$ cat config.mk
export PLATFORM = asap7
export DESIGN_NAME = uart_cpld_responder
export DESIGN_NICKNAME = d
export VERILOG_FILES = /design/src/rtl/uart_cpld_responder.sv
export SDC_FILE = /design/constraint.sdc
export NUM_CORES = 1
export LEC_CHECK = 0
export ABC_AREA = 1
export BUFFER_PORTS_ARGS = -buffer_cell BUFx2_ASAP7_75t_R
export CAP_MARGIN = 10
export CORE_MARGIN = 1.5
export CORE_UTILIZATION = 59
export CORNER = BC
export DETAILED_ROUTE_END_ITERATION = 10
export GPL_TIMING_DRIVEN = 0
export PLACE_DENSITY_LB_ADDON = 0.1
export SYNTH_ARGS = -nofsm -noshare
export SYNTH_HDL_FRONTEND = slang
export SYNTH_SLANG_ARGS = --single-unit
$ cat constraint.sdc
# times in ps, capacitances in fF
create_clock -name clk -period 250 [get_ports clk]
set_input_delay 25 -clock clk [delete_from_list [all_inputs] [get_ports clk]]
set_output_delay 25 -clock clk [all_outputs]
set_load 10 [all_outputs]
$ cat src/rtl/uart_cpld_responder.sv
// Byte-wide host-bus UART with a single transmit holding register and a single receive holding register.
// Define PARITY_EN to add an even-parity bit (8E1 framing); the default build uses 8N1 framing.
module uart_cpld_responder #(
    parameter int CLKS_PER_BIT = 16
) (
    input  logic       clk,
    input  logic       rst,
    input  logic       wrn,
    input  logic       rdn,
    input  logic [7:0] wdata,
    output logic [7:0] rdata,
    output logic       tbre,
    output logic       tsre,
    output logic       data_ready,
    output logic       txd,
    input  logic       rxd,
    output logic       overrun,
    output logic       frame_err,
    output logic       parity_err
);

    localparam int CW = $clog2(CLKS_PER_BIT);
    localparam logic [CW-1:0] BIT_LAST  = CW'(CLKS_PER_BIT - 1);
    localparam logic [CW-1:0] HALF_LAST = CW'(CLKS_PER_BIT / 2 - 1);

    typedef enum logic [2:0] {
        S_IDLE,
        S_START,
        S_DATA,
`ifdef PARITY_EN
        S_PARITY,
`endif
        S_STOP
    } state_t;

    logic wr_q, rd_q, wr_edge, rd_edge;
    assign wr_edge = wr_q & ~wrn;
    assign rd_edge = rd_q & ~rdn;

    // ---------------- transmitter ----------------
    state_t          tx_state, tx_state_n;
    logic [CW-1:0]   tx_cnt, tx_cnt_n;
    logic [2:0]      tx_idx, tx_idx_n;
    logic [7:0]      thr, tx_byte;
    logic            txd_n, tsre_n, tx_load;

    // NOTE: every next-state signal gets its default first so no latch is inferred.
    always_comb begin
        tx_state_n = tx_state;
        tx_cnt_n   = (tx_cnt == BIT_LAST) ? '0 : tx_cnt + CW'(1);
        tx_idx_n   = tx_idx;
        txd_n      = txd;
        tsre_n     = tsre;
        tx_load    = 1'b0;
        case (tx_state)
            S_IDLE: begin
                tx_cnt_n = '0;
                if (!tbre) begin
                    tx_load    = 1'b1;
                    tx_state_n = S_START;
                    txd_n      = 1'b0;
                    tsre_n     = 1'b0;
                end
            end
            S_START: if (tx_cnt == BIT_LAST) begin
                tx_state_n = S_DATA;
                tx_idx_n   = '0;
                txd_n      = tx_byte[0];
            end
            S_DATA: if (tx_cnt == BIT_LAST) begin
                if (tx_idx != 3'd7) begin
                    tx_idx_n = tx_idx + 3'd1;
                    txd_n    = tx_byte[tx_idx + 3'd1];
                end else begin
`ifdef PARITY_EN
                    tx_state_n = S_PARITY;
                    txd_n      = ^tx_byte;
`else
                    tx_state_n = S_STOP;
                    txd_n      = 1'b1;
`endif
                end
            end
`ifdef PARITY_EN
            S_PARITY: if (tx_cnt == BIT_LAST) begin
                tx_state_n = S_STOP;
                txd_n      = 1'b1;
            end
`endif
            S_STOP: if (tx_cnt == BIT_LAST) begin
                // A full THR chains straight into the next start bit with no idle gap.
                if (!tbre) begin
                    tx_load    = 1'b1;
                    tx_state_n = S_START;
                    txd_n      = 1'b0;
                end else begin
                    tx_state_n = S_IDLE;
                    tsre_n     = 1'b1;
                end
            end
            default: tx_state_n = S_IDLE;
        endcase
    end

    // NOTE: sequential state uses non-blocking assignments only.
    always_ff @(posedge clk) begin
        if (!rst) begin
            wr_q     <= 1'b1;
            rd_q     <= 1'b1;
            tx_state <= S_IDLE;
            tx_cnt   <= '0;
            tx_idx   <= '0;
            tx_byte  <= '0;
            thr      <= '0;
            tbre     <= 1'b1;
            tsre     <= 1'b1;
            txd      <= 1'b1;
        end else begin
            wr_q     <= wrn;
            rd_q     <= rdn;
            tx_state <= tx_state_n;
            tx_cnt   <= tx_cnt_n;
            tx_idx   <= tx_idx_n;
            tsre     <= tsre_n;
            txd      <= txd_n;
            if (tx_load) tx_byte <= thr;
            // The THR counts as empty in the same cycle it is drained to the shifter.
            if (wr_edge && (tbre || tx_load)) begin
                thr  <= wdata;
                tbre <= 1'b0;
            end else if (tx_load) begin
                tbre <= 1'b1;
            end
        end
    end

    // ---------------- receiver ----------------
    state_t          rx_state, rx_state_n;
    logic [CW-1:0]   rx_cnt, rx_cnt_n;
    logic [2:0]      rx_idx, rx_idx_n;
    logic [7:0]      rx_shift, rx_shift_n;
    logic            rx_s1, rx_s2, rx_prev;
    logic            rx_done, frame_err_n;
`ifdef PARITY_EN
    logic            rx_pbit, rx_pbit_n, parity_err_n;
`endif

    always_comb begin
        rx_state_n  = rx_state;
        rx_cnt_n    = (rx_cnt == BIT_LAST) ? '0 : rx_cnt + CW'(1);
        rx_idx_n    = rx_idx;
        rx_shift_n  = rx_shift;
        rx_done     = 1'b0;
        frame_err_n = 1'b0;
`ifdef PARITY_EN
        rx_pbit_n    = rx_pbit;
        parity_err_n = 1'b0;
`endif
        case (rx_state)
            S_IDLE: begin
                rx_cnt_n = '0;
                if (rx_prev && !rx_s2) rx_state_n = S_START;
            end
            S_START: if (rx_cnt == HALF_LAST) begin
                rx_cnt_n   = '0;
                rx_idx_n   = '0;
                rx_state_n = rx_s2 ? S_IDLE : S_DATA;
            end
            S_DATA: if (rx_cnt == BIT_LAST) begin
                rx_shift_n = {rx_s2, rx_shift[7:1]};
                rx_idx_n   = rx_idx + 3'd1;
`ifdef PARITY_EN
                if (rx_idx == 3'd7) rx_state_n = S_PARITY;
`else
                if (rx_idx == 3'd7) rx_state_n = S_STOP;
`endif
            end
`ifdef PARITY_EN
            S_PARITY: if (rx_cnt == BIT_LAST) begin
                rx_pbit_n  = rx_s2;
                rx_state_n = S_STOP;
            end
`endif
            S_STOP: if (rx_cnt == BIT_LAST) begin
                rx_state_n = S_IDLE;
                if (rx_s2) begin
                    rx_done = 1'b1;
`ifdef PARITY_EN
                    parity_err_n = rx_pbit ^ (^rx_shift);
`endif
                end else begin
                    frame_err_n = 1'b1;
                end
            end
            default: rx_state_n = S_IDLE;
        endcase
    end

    always_ff @(posedge clk) begin
        if (!rst) begin
            rx_s1      <= 1'b1;
            rx_s2      <= 1'b1;
            rx_prev    <= 1'b1;
            rx_state   <= S_IDLE;
            rx_cnt     <= '0;
            rx_idx     <= '0;
            rx_shift   <= '0;
            rdata      <= '0;
            data_ready <= 1'b0;
            overrun    <= 1'b0;
            frame_err  <= 1'b0;
        end else begin
            rx_s1      <= rxd;
            rx_s2      <= rx_s1;
            rx_prev    <= rx_s2;
            rx_state   <= rx_state_n;
            rx_cnt     <= rx_cnt_n;
            rx_idx     <= rx_idx_n;
            rx_shift   <= rx_shift_n;
            frame_err  <= frame_err_n;
            // A completing byte beats a simultaneous read; overrun is then left as is.
            if (rx_done) begin
                rdata      <= rx_shift;
                data_ready <= 1'b1;
                if (data_ready && !rd_edge) overrun <= 1'b1;
            end else if (rd_edge) begin
                data_ready <= 1'b0;
                overrun    <= 1'b0;
            end
        end
    end

`ifdef PARITY_EN
    always_ff @(posedge clk) begin
        if (!rst) begin
            rx_pbit    <= 1'b0;
            parity_err <= 1'b0;
        end else begin
            rx_pbit    <= rx_pbit_n;
            parity_err <= parity_err_n;
        end
    end
`else
    assign parity_err = 1'b0;
`endif

endmodule
# After elaboration in Yosys (flattened, before gate mapping)
# Index checks and enable logic that the tools add are counted.
# W data, S select, Z words.
[op_classes]
add_sub_neg = 4
magnitude_cmp = 1
n_eq_ne = 24
n_mux = 49
bitwise = 5
n_reduce_logical = 24
[op_table]
columns = ["cell", "n"]
rows = [
  ["$mux W3", 15],
  ["$ne A2 B2 Y1 const B", 12],
  ["$pmux W3 S4", 2],
  ["$mux W1", 22],
  ["$eq A3 B2 Y1 const B", 4],
  ["$pmux W3 S2", 2],
  ["$reduce_and A4 Y1", 3],
  ["$reduce_and A5 Y1", 2],
  ["$reduce_bool A2 Y1", 5],
  ["$add A4 B1 Y4 const B", 2],
  ["$eq A4 B4 Y1 const B", 2],
  ["$mux W4", 2],
  ["$pmux W4 S2", 1],
  ["$add A3 B1 Y3 const B", 2],
  ["$eq A3 B1 Y1 const B", 2],
  ["$logic_not A3 Y1", 2],
  ["$reduce_and A3 Y1", 2],
  ["$eq A4 B3 Y1 const B", 1],
  ["$lt A3 B4 Y1 const B", 1],
  ["$pmux W1 S2", 2],
  ["$pmux W1 S4", 1],
  ["$reduce_and A2 Y1", 2],
  ["$reduce_bool A4 Y1", 1],
  ["$bmux W1 S3", 1],
  ["10 further kinds", 16],
]
[totals]
register_bits = 63
in_bits = 13
output_inout_bits = 15
word_cells = 128

# Longest topological paths before layout
# Gate-level depths: netlist of run 1.
[depth]
depth_word = 6
ltp_mapped = 8
depth_no_buf = 8

# Least setup slack after synthesis of run 1
# OpenSTA, ideal clock, no wires.
[synth_path]
kind = "register -> register"
startpoint = "reg tx_state[0]"
endpoint = "reg thr[5]"
arrival_ps = 186.5
slack_ps = 48.4
path_stages_with_launch = 8
path_buffers = 1
period_less_slack_ps = 201.6
cell_sequence = "DFFHQNx1 AND2x4 NAND2x2 OAI21x1 OAI21x1 BUFx6f OAI21x1 AOI21x1"
[synth_via]
elab_chain_cells = 4
word_cells_on_any_way = 5
[synth_lines]
columns = ["element", "line", "rtl"]
rows = [
  ["from (decl)", "41", "state_t tx_state, tx_state_n;"],
  ["from (signal assigned)", "121", "tx_state <= tx_state_n;"],
  ["$eq A3 B2 Y1 / $logic_not A3 Y1 (equally long branches)", "55", "case (tx_state)"],
  ["$pmux W1 S2 *", "55", ""],
  ["$logic_or A1 B1 Y1 *", "128", "if (wr_edge && (tbre || tx_load)) begin"],
  ["$logic_and A1 B1 Y1 *", "128", ""],
  ["to (signal assigned)", "129", "thr <= wdata;"],
  ["to (decl)", "44", "logic [7:0] thr, tx_byte;"],
]
# Mark *: on every way between the ends. The rest lies on a longest branch, timed or not.
# A chain may end at the register's enable or synchronous reset.

# Final worst setup path of run 1
# Ends and elaborated chain as after synthesis.

==> flow_metrics.tcl, run 1 <==
set metrics [dict create \
    postRouteAntennaNets 0 \
    layout_commonest_cell "DFFHQNx1" \
    overflow 0 \
    period_minus_slack_ps 218.2 \
    synth_fp_nets 332 \
    end_kind "flop" \
    crit_fanout 10 \
    synth-seq-cells 61 \
    clkTransAtPathRegs_ps 24 \
    cts_resized 0 \
    clock-sinks 61 \
    r2r_start "tx_state[0]" \
    remaining_drc_errors 0 \
    max_freq_mhz 4584 \
    syn-cell-area_sq_um 41.99 \
    place_ws_ps 32.30 \
    vias_per_cell 6.224 \
    hold_ws_ps 3.427 \
    nets 379 \
    portBuffers 25 \
    wl_per_cell_microns 1.466 \
    final.setup.tns_ps 0 \
    critical_path_required_ps 286 \
    die_w_microns 11.44 \
    synthSimpleGateAreaFrac_pct 23.58 \
    grt_max_degree 11 \
    power_uw 931.1 \
    status "finished clean" \
    reg2reg_depth 7 \
    startpoint_type "flop" \
    firstDrtPassIters 3 \
    worstHoldEndpoint "thr[6]" \
    worst_slew_pin_slew_ps 70.75 \
    crit_arrival_ps 254 \
    root_buffer "BUFx2" \
    hpwl_microns 469 \
    antenna_cells 0 \
    synth_comb_area_leader "compound AO/OA/AOI/OAI gates" \
    drive_gt1_share_pct 30.62 \
    fin_crit_sh_pct 87.27 \
    synth_compound_area_share_pct 25.42 \
    holdPathStages 4 \
    rows 30 \
    htreeDepth 3 \
    insertion_delay_ps 45 \
    r2r-end "thr[5]" \
    r2r_slack_ps 32 \
    cts_buffers 9 \
    grt.total_usage_pct 6.113 \
    rsz0062_at_grt "false" \
    routed_wl_microns 629 \
    setup_violations 0 \
    synthXorXnorAreaFrac_pct 0.7639 \
    synth_flop_cell "DFFHQNx1" \
    synth.distinct_cells 31 \
    routabilityCongestion 0.5150 \
    drv_slew 0 \
    finalNonFillerCells 429 \
    grt_pass1_vias 2452 \
    cts_tree "built" \
    die_h_microns 11.44 \
    grt_pass1_wl_mm 1.077 \
    clk_path_buf_depth 2 \
    ys_warn_count 1 \
    slew_headroom_pct 77.89 \
    hp-class "in2reg" \
    seq_area_frac_synth_pct 42.36 \
    start_util_pct 61.54 \
    async_reset_ff_share_pct 0 \
    dp_cells 404 \
    p_per_area_nw_per_um2 19550 \
    max-cap-violations 0 \
    syn_area_per_cell_sq_um 0.1316 \
    area_growth_pct 13.40 \
    vias 2670 \
    initialDrtViolationCount 86 \
    holdCritStartpoint "wdata[6]" \
    synthCells 319 \
    critical_path_class "reg2reg" \
    clock_skew_ps 3.964 \
    vdd_ir_drop_max_mv 4.723 \
    dieArea_sq_um 130.8 \
    synthAdderAreaFrac_pct 0 \
    setup_slack_ps 31.83 \
    ios 28 \
    final_cell_mix "61 x DFFHQNx1, 57 x BUFx2, 44 x INVx1" \
    hold_viol_final 0 \
    leakagePower_uw 0.02821 \
    core-area_sq_um 68.23 \
]
-- cells by family after synthesis --
| kind of cell | count (synthesis) |
|---|---|
| AOI/OAI and AO/OA | 95 |
| xor gates and xnor gates | 2 |
| buffers and inverters | 61 |
| DFF | 61 |
| other | 1 |
| and+or+nand+nor | 99 |
-- report_power, final --
part           total (uW)  leakage [uW]  internal (uW)  switching (uW)
Clock                 228      0.000886           91.7             137
Sequential            452       0.00977            421            30.3
Combinational         251        0.0176           99.5             152
Total                 931        0.0282            613             319
-- timing repair --
item	4_1_cts	5_1_grt
setup buffers	0	0
hold endpoints to repair	12	0
hold buffers	11	0
-- worst max path at each step --
stage | cells after the start | startpoint | to | slack [ps]
2_1_floorplan | 7 | tx_state[0] | thr[5] | 48
3_3_place_gp | 7 | tx_state[0] | thr[5] | 34
3_5_place_dp | 7 | tx_state[0] | thr[5] | 32
4_1_cts | 7 | tx_state[0] | thr[5] | 32
5_1_grt | 7 | tx_state[0] | thr[5] | 25
6_report | 7 | tx_state[0] | thr[5] | 32
-- registers in the layout (all words and copies together), names as in the netlist, 3 cells and up --
signal / count
thr: 8
rdata: 8
tx_cnt: 4
tx_idx: 3
rx_cnt: 4
tx_byte: 8
rx_shift: 8
rx_idx: 3
-- stage by stage --
stage          utilization (%)  instance area (sq um)
4_1_cts                  69.79                  47.62
2_1_floorplan                -                  41.99
3_3_place_gp             66.77                  45.56
6_report                 69.79                  47.62
3_5_place_dp             66.77                  45.56
5_1_grt                  69.79                  47.62
-- synth_stat cells, types with 2 or more instances --
cell type  number  area [sq um]
BUFx2          12        0.8748
OR2x2           7        0.6124
INVx2           2        0.1166
NAND2x1        36         3.149
AND2x2         10        0.8748
NAND3x1         9         1.443
NAND2x2         3        0.4374
AND3x1          5        0.4374
NOR2x1         19         1.662
AOI21x1        37         4.316
OAI21x1        18         2.100
INVx1          44         1.925
OA211x2         9         1.050
AOI211x1        2        0.3499
OR4x1           2        0.2041
DFFHQNx1       61         17.79
NOR2x2          2        0.2916
NOR3x1          2        0.3208
AND4x1          2        0.2041
OA21x2         12         1.225
AO21x1         15         1.312
-- per-layer routing --
metal  wire [microns]  track usage [%]  vias to the layer above
M1                  -                -                     1126
M2                280            14.68                     1410
M3                275            10.93                      112
M4                 57            2.331                       22
M5                 16            2.035                        0
M6                  0                0                        0
M7                  0                0                        -
-- critical path: stages (launching register included) --
cell	delay, ps
DFFHQNx1	56
AND2x4	24
NAND2x2	9
OAI21x1	29
OAI21x1	40
BUFx6f	26
OAI21x1	10
AOI21x1	10
-- area by class of cell --
cell class	instances	area, sq um
clock buffers	11	1.006
repair buffers	36	2.624
fillers	338	20.62
tie cells	1	0.04374
plain buffers	15	1.225
clock inverters	3	0.2479
flip-flops and latches	61	17.79
inverters	46	2.041
multi-input cells	196	20.89
well taps	60	1.750
Power figures use the tool's default switching activity.
==> inputs of run 2 (changes only) <==
Settings changed: CORE_UTILIZATION 59 to 40.
==> run 2 against run 1 <==
  * Sequential power hardly changed
  * Power increased by 2.8%
  * Non-clock buffer count rose by 2
  * Sequential share of layout area fell by 0.59 points
  * Cell count increased by 4.0%
  * Global-route usage fell by 1.3 points
  * Worst setup slack got worse by 0.54 ps
  * Count of clock-buffer cells in the layout rose by 4
  * Register-to-register slack hardly changed
  * Clock skew fell by 0.58 ps
  * Critical path type unchanged
  * Critical endpoint is now thr[6]
  * Largest cell class unchanged
==> flow_metrics.tcl, run 2 (same netlist as run 1, synthesis figures left out) <==
set metrics [dict create \
    rows 37 \
    core-area_sq_um 102.0 \
    p_per_area_nw_per_um2 19790 \
    status "finished clean" \
    critical_path_class "reg2reg" \
    pwr-share-clk_pct 26.5 \
    vias_per_cell 5.908 \
    setup_violations 0 \
    initialDrtViolationCount 39 \
    postRouteAntennaNets 0 \
    cts_resized 0 \
    worst_slew_pin_slew_ps 73.61 \
    dieArea_sq_um 175.4 \
    seqPwrFrac_pct 47.2 \
    routed_wl_microns 653 \
    insertion_delay_ps 45 \
    nets 381 \
    portBuffers 25 \
    htreeDepth 3 \
    critical_path_required_ps 286 \
    overflow 0 \
    wl_per_cell_microns 1.464 \
    hold_viol_final 0 \
    max_freq_mhz 4572 \
    antenna_cells 0 \
    clkTransAtPathRegs_ps 22 \
    cts_buffers 9 \
    seqCellArea_sq_um 17.79 \
    slew_headroom_pct 77.00 \
    crit_arrival_ps 255 \
    end_kind "flop" \
    period_minus_slack_ps 218.7 \
    rsz0062_at_grt "false" \
    area_growth_pct 15.21 \
    hp-class "in2reg" \
    grt.total_usage_pct 4.791 \
    drv_slew 0 \
    final.setup.tns_ps 0 \
    power_uw 957.2 \
    layout_commonest_cell "BUFx2" \
    firstDrtPassIters 2 \
    startpoint_type "flop" \
    hold_ws_ps 3.241 \
    vias 2635 \
    drive_gt1_share_pct 31.18 \
    final_cell_mix "62 x BUFx2, 61 x DFFHQNx1, 44 x INVx1" \
    grt_pass1_vias 2400 \
    final_core_util_pct 47.45 \
    switchingPower_uw 309.7 \
    start_util_pct 41.18 \
    die_w_microns 13.25 \
    clock_skew_ps 3.387 \
    multi_input_area_sq_um 20.89 \
    hpwl_microns 497 \
    die_h_microns 13.25 \
    clock-sinks 61 \
    vdd_ir_drop_max_mv 5.872 \
    root_buffer "BUFx2" \
    cts_tree "built" \
    postCtsSetupRepairBufs 0 \
    remaining_drc_errors 0 \
    fin_crit_sh_pct 87.48 \
    fillers 570 \
    leakagePower_uw 0.02847 \
    grt_max_degree 11 \
    p_int_uw 647.4 \
    combPwrFrac_pct 26.3 \
    sw_frac_of_total_pct 32.36 \
    grt_pass1_wl_mm 1.102 \
    crit_fanout 10 \
    clk_path_buf_depth 2 \
    ios 28 \
    routabilityCongestion 0.5245 \
    max-cap-violations 0 \
]
-- run 2: timing repair --
action                                  in CTS  in global routing
hold buffers                                11                  2
endpoints found under the setup margin       0                  0
endpoints found under the hold margin       12                  2
-- run 2: per-stage QoR --
stage / area [sq um] / setup WS [ps] / cells
after floorplan: 41.99 / 48.44 / 319
after global placement: 45.97 / 30.56 / 418
after detailed placement: 45.97 / 29.23 / 418
after CTS: 48.23 / 30.92 / 444
after global routing: 48.38 / 20.60 / 446
final: 48.38 / 31.29 / 446
-- run 2: worst paths after layout --
check	from	to	slack (ps)	depth (start not counted)
worst max-delay path	tx_state[0]	thr[6]	31	7
worst min-delay path	wdata[3]	thr[3]	3	4
worst max register to register	tx_state[0]	thr[6]	31	7
worst min register to register	rx_s1	rx_s2	31	1
-- run 2: per-layer routing --
metal | global-route usage (%) | part of all wire [%] | routed length, microns
M2 | 12.18 | 51 | 330
M3 | 7.444 | 39 | 257
M4 | 2.073 | 6.1 | 40
M5 | 2.153 | 3.7 | 24
M6 | 0 | 0 | 0
M7 | 0 | 0 | 0
-- run 2: worst max-delay path: stages, from the launching register on --
cell and delay (ps):
DFFHQNx1 56, AND2x4 24, NAND2x2 9, OAI21x1 29, OAI21x1 40, BUFx6f 26
OAI21x1 9, AOI21x1 10
-- run 2: area by class of cell --
class | instances | share of cell area [%]
multi-input cells | 196 | 43.19
flip-flops and latches | 61 | 36.77
repair buffers | 38 | 5.726
well taps | 74 | 4.461
inverters | 46 | 4.219
clock buffers | 15 | 3.014
plain buffers | 15 | 2.532
tie cells | 1 | 0.09042
-- run 2: power groups by stage --
stage | clock [uW] | combinational [uW] | sequential [uW]
after detailed placement | 0 | 249 | 467
after global routing | 271 | 267 | 454
after floorplan | 0 | 223 | 464
final | 254 | 252 | 452
after global placement | 0 | 249 | 467
after CTS | 260 | 254 | 452
==> inputs of run 3 (changes only) <==
Settings changed: ABC_AREA 1 to default, HOLD_SLACK_MARGIN from default to 3.0.
==> run 3 against run 2 <==
  * Worst setup slack got worse by 12 ps
  * Clock power up 65%
  * Critical endpoint is now rdata[6]
  * Count of clock-buffer cells in the layout did not move
  * Synthesized area decreased by 7.7%
  * Worst hold slack better by 1.8 ps
  * Via count is 2.9% lower
  * Non-clock buffer count is 4 higher
  * Global-route usage is 0.25 points higher
  * Routed wire length fell by 0.31%
==> flow_metrics.tcl, run 3 <==
set metrics [dict create \
    holdPathStages 3 \
    grt_max_degree 12 \
    rsz0062_at_grt "false" \
    clock_skew_ps 3.763 \
    wl_per_cell_microns 1.539 \
    setup_violations 0 \
    antenna_cells 0 \
    setup_slack_ps 19.13 \
    ys_warn_count 1 \
    hp-class "in2reg" \
    area_growth_pct 19.52 \
    clk_path_buf_depth 2 \
    fillers 511 \
    cp_num_buf_inv 2 \
    insertion_delay_ps 46 \
    crit_arrival_ps 268 \
    max_stage_delay_ps 50 \
    synth.area.top_cells "DFFHQNx1 46%, OA211x2 12%, NAND2x1 8.8%" \
    postCtsSetupRepairBufs 0 \
    r2r_start "rx_cnt[0]" \
    cts_buffers 9 \
    async_reset_ff_share_pct 0 \
    status "finished clean" \
    multi_input_area_sq_um 17.35 \
    rows 36 \
    holdCritStartpoint "wrn" \
    clock-sinks 61 \
    crit_top_cell "BUFx2" \
    cts_tree "built" \
    die_h_microns 12.84 \
    r2r-end "rdata[6]" \
    remaining_drc_errors 0 \
    root_buffer "BUFx2" \
    nets 359 \
    grt_pass1_wl_mm 1.096 \
    syn-cell-area_sq_um 38.75 \
    synth-seq-cells 61 \
    synth_flop_cell "DFFHQNx1" \
    period_minus_slack_ps 230.9 \
    htreeDepth 3 \
    vdd_ir_drop_max_mv 5.047 \
    final_cell_mix "63 x BUFx2, 61 x DFFHQNx1, 44 x INVx1" \
    synth_fp_nets 309 \
    slew_headroom_pct 82.22 \
    portBuffers 25 \
    start_util_pct 40.57 \
    vias 2558 \
    synthMostInstantiatedCell "DFFHQNx1" \
    cts_resized 0 \
    drv_slew 0 \
    final.setup.tns_ps 0 \
    max-cap-violations 0 \
    hold_ws_ps 5.073 \
    r2r_slack_ps 19 \
    routed_wl_microns 651 \
    postRouteAntennaNets 0 \
    overflow 0 \
    fin_crit_sh_pct 92.35 \
    startpoint_type "flop" \
    layout_commonest_cell "BUFx2" \
    slowest_stage "DFFHQNx1" \
    crit_chain "OR3x1 -> BUFx2 -> OR4x1 -> OR2x2 -> BUFx2 -> NAND2x1 -> OA211x2" \
    firstDrtPassIters 3 \
    synthCells 296 \
    vias_per_cell 6.047 \
    syn_area_per_cell_sq_um 0.1309 \
    crit_family "simple AND/OR/NAND/NOR gates" \
    drive_gt1_share_pct 40.17 \
    p_per_area_nw_per_um2 18980 \
    seqCellArea_sq_um 17.79 \
    seq_area_frac_synth_pct 45.90 \
    hold_viol_final 0 \
    die_w_microns 12.84 \
    core-area_sq_um 95.53 \
    reg2reg_depth 7 \
    ios 28 \
    grt.total_usage_pct 5.046 \
    leakagePower_uw 0.02981 \
    initialDrtViolationCount 89 \
    worstHoldEndpoint "wr_q" \
    grt_pass1_vias 2448 \
    crit_fanout 10 \
    critical_path_class "reg2reg" \
    synth.distinct_cells 29 \
    end_kind "flop" \
    hpwl_microns 461.8 \
    worst_slew_pin_slew_ps 56.88 \
    place_ws_ps 21.16 \
    dieArea_sq_um 164.9 \
    yosysTopAreaCellShare_pct 45.90 \
    critical_path_required_ps 287 \
    synth_top_area_cell "DFFHQNx1" \
    clkTransAtPathRegs_ps 26 \
    synth_commonest_cells "61 x DFFHQNx1, 44 x INVx1, 39 x NAND2x1, 39 x OA211x2, 15 x BUFx2" \
    max_freq_mhz 4331 \
    routabilityCongestion 0.5191 \
    ctsHoldBuffers 12 \
]
-- run 3: cells by family after synthesis --
| group | Yosys count | synth area share, % |
|---|---|---|
| compound gates | 70 | 20.35 |
| buf+inv | 62 | 9.217 |
| simple gates | 99 | 23.18 |
| flops | 61 | 45.90 |
| xor+xnor | 3 | 1.242 |
| other cells | 1 | 0.1129 |
-- run 3: power by group --
group	total, uW	internal (uW)	switching, uW
Combinational	72.4	37.6	34.8
Sequential	389	379	9.54
Clock	418	272	146
-- run 3: layout make-up --
cell class / count / area share, %
repair buffers: 39 / 6.138
tie cells: 1 / 0.09443
well taps: 72 / 4.533
flip-flops and latches: 61 / 38.40
inverters: 44 / 4.155
clock inverters: 1 / 0.1574
clock buffers: 15 / 5.508
plain buffers: 18 / 3.557
multi-input cells: 172 / 37.46
-- run 3: how the worst max path moves through the flow --
stage / endpoint / from / slack (ps) / depth (start not counted)
global route: thr[5] / tx_cnt[0] / 14 / 7
CTS: rdata[6] / rx_cnt[0] / 22 / 7
finish: rdata[6] / rx_cnt[0] / 19 / 7
detailed placement: thr[6] / tx_cnt[0] / 21 / 7
floorplan: thr[5] / tx_cnt[0] / 32 / 7
global placement: thr[5] / tx_cnt[0] / 20 / 7
-- run 3: layer usage --
layer | GRT usage, % | wire (microns) | up-vias
M2 | 11.87 | 314 | 1364
M5 | 1.584 | 17 | 0
M3 | 9.214 | 286 | 73
M1 | - | - | 1096
M6 | 0 | 0 | 0
M7 | 0 | 0 | -
M4 | 2.069 | 33 | 25
-- run 3: per-stage QoR --
stage	instances	cell area (sq um)	util, %	total power, uW
2_1_floorplan	296	38.75	-	459.8
3_3_place_gp	393	42.68	44.67	471.6
3_5_place_dp	393	42.68	44.67	471.6
4_1_cts	421	46.17	48.34	883.0
5_1_grt	423	46.32	48.49	901.0
6_report	423	46.32	48.49	879.2
-- run 3: tightest hold or removal path: stages --
cell and delay, ps:
BUFx2 10, BUFx2 13, OR2x2 16
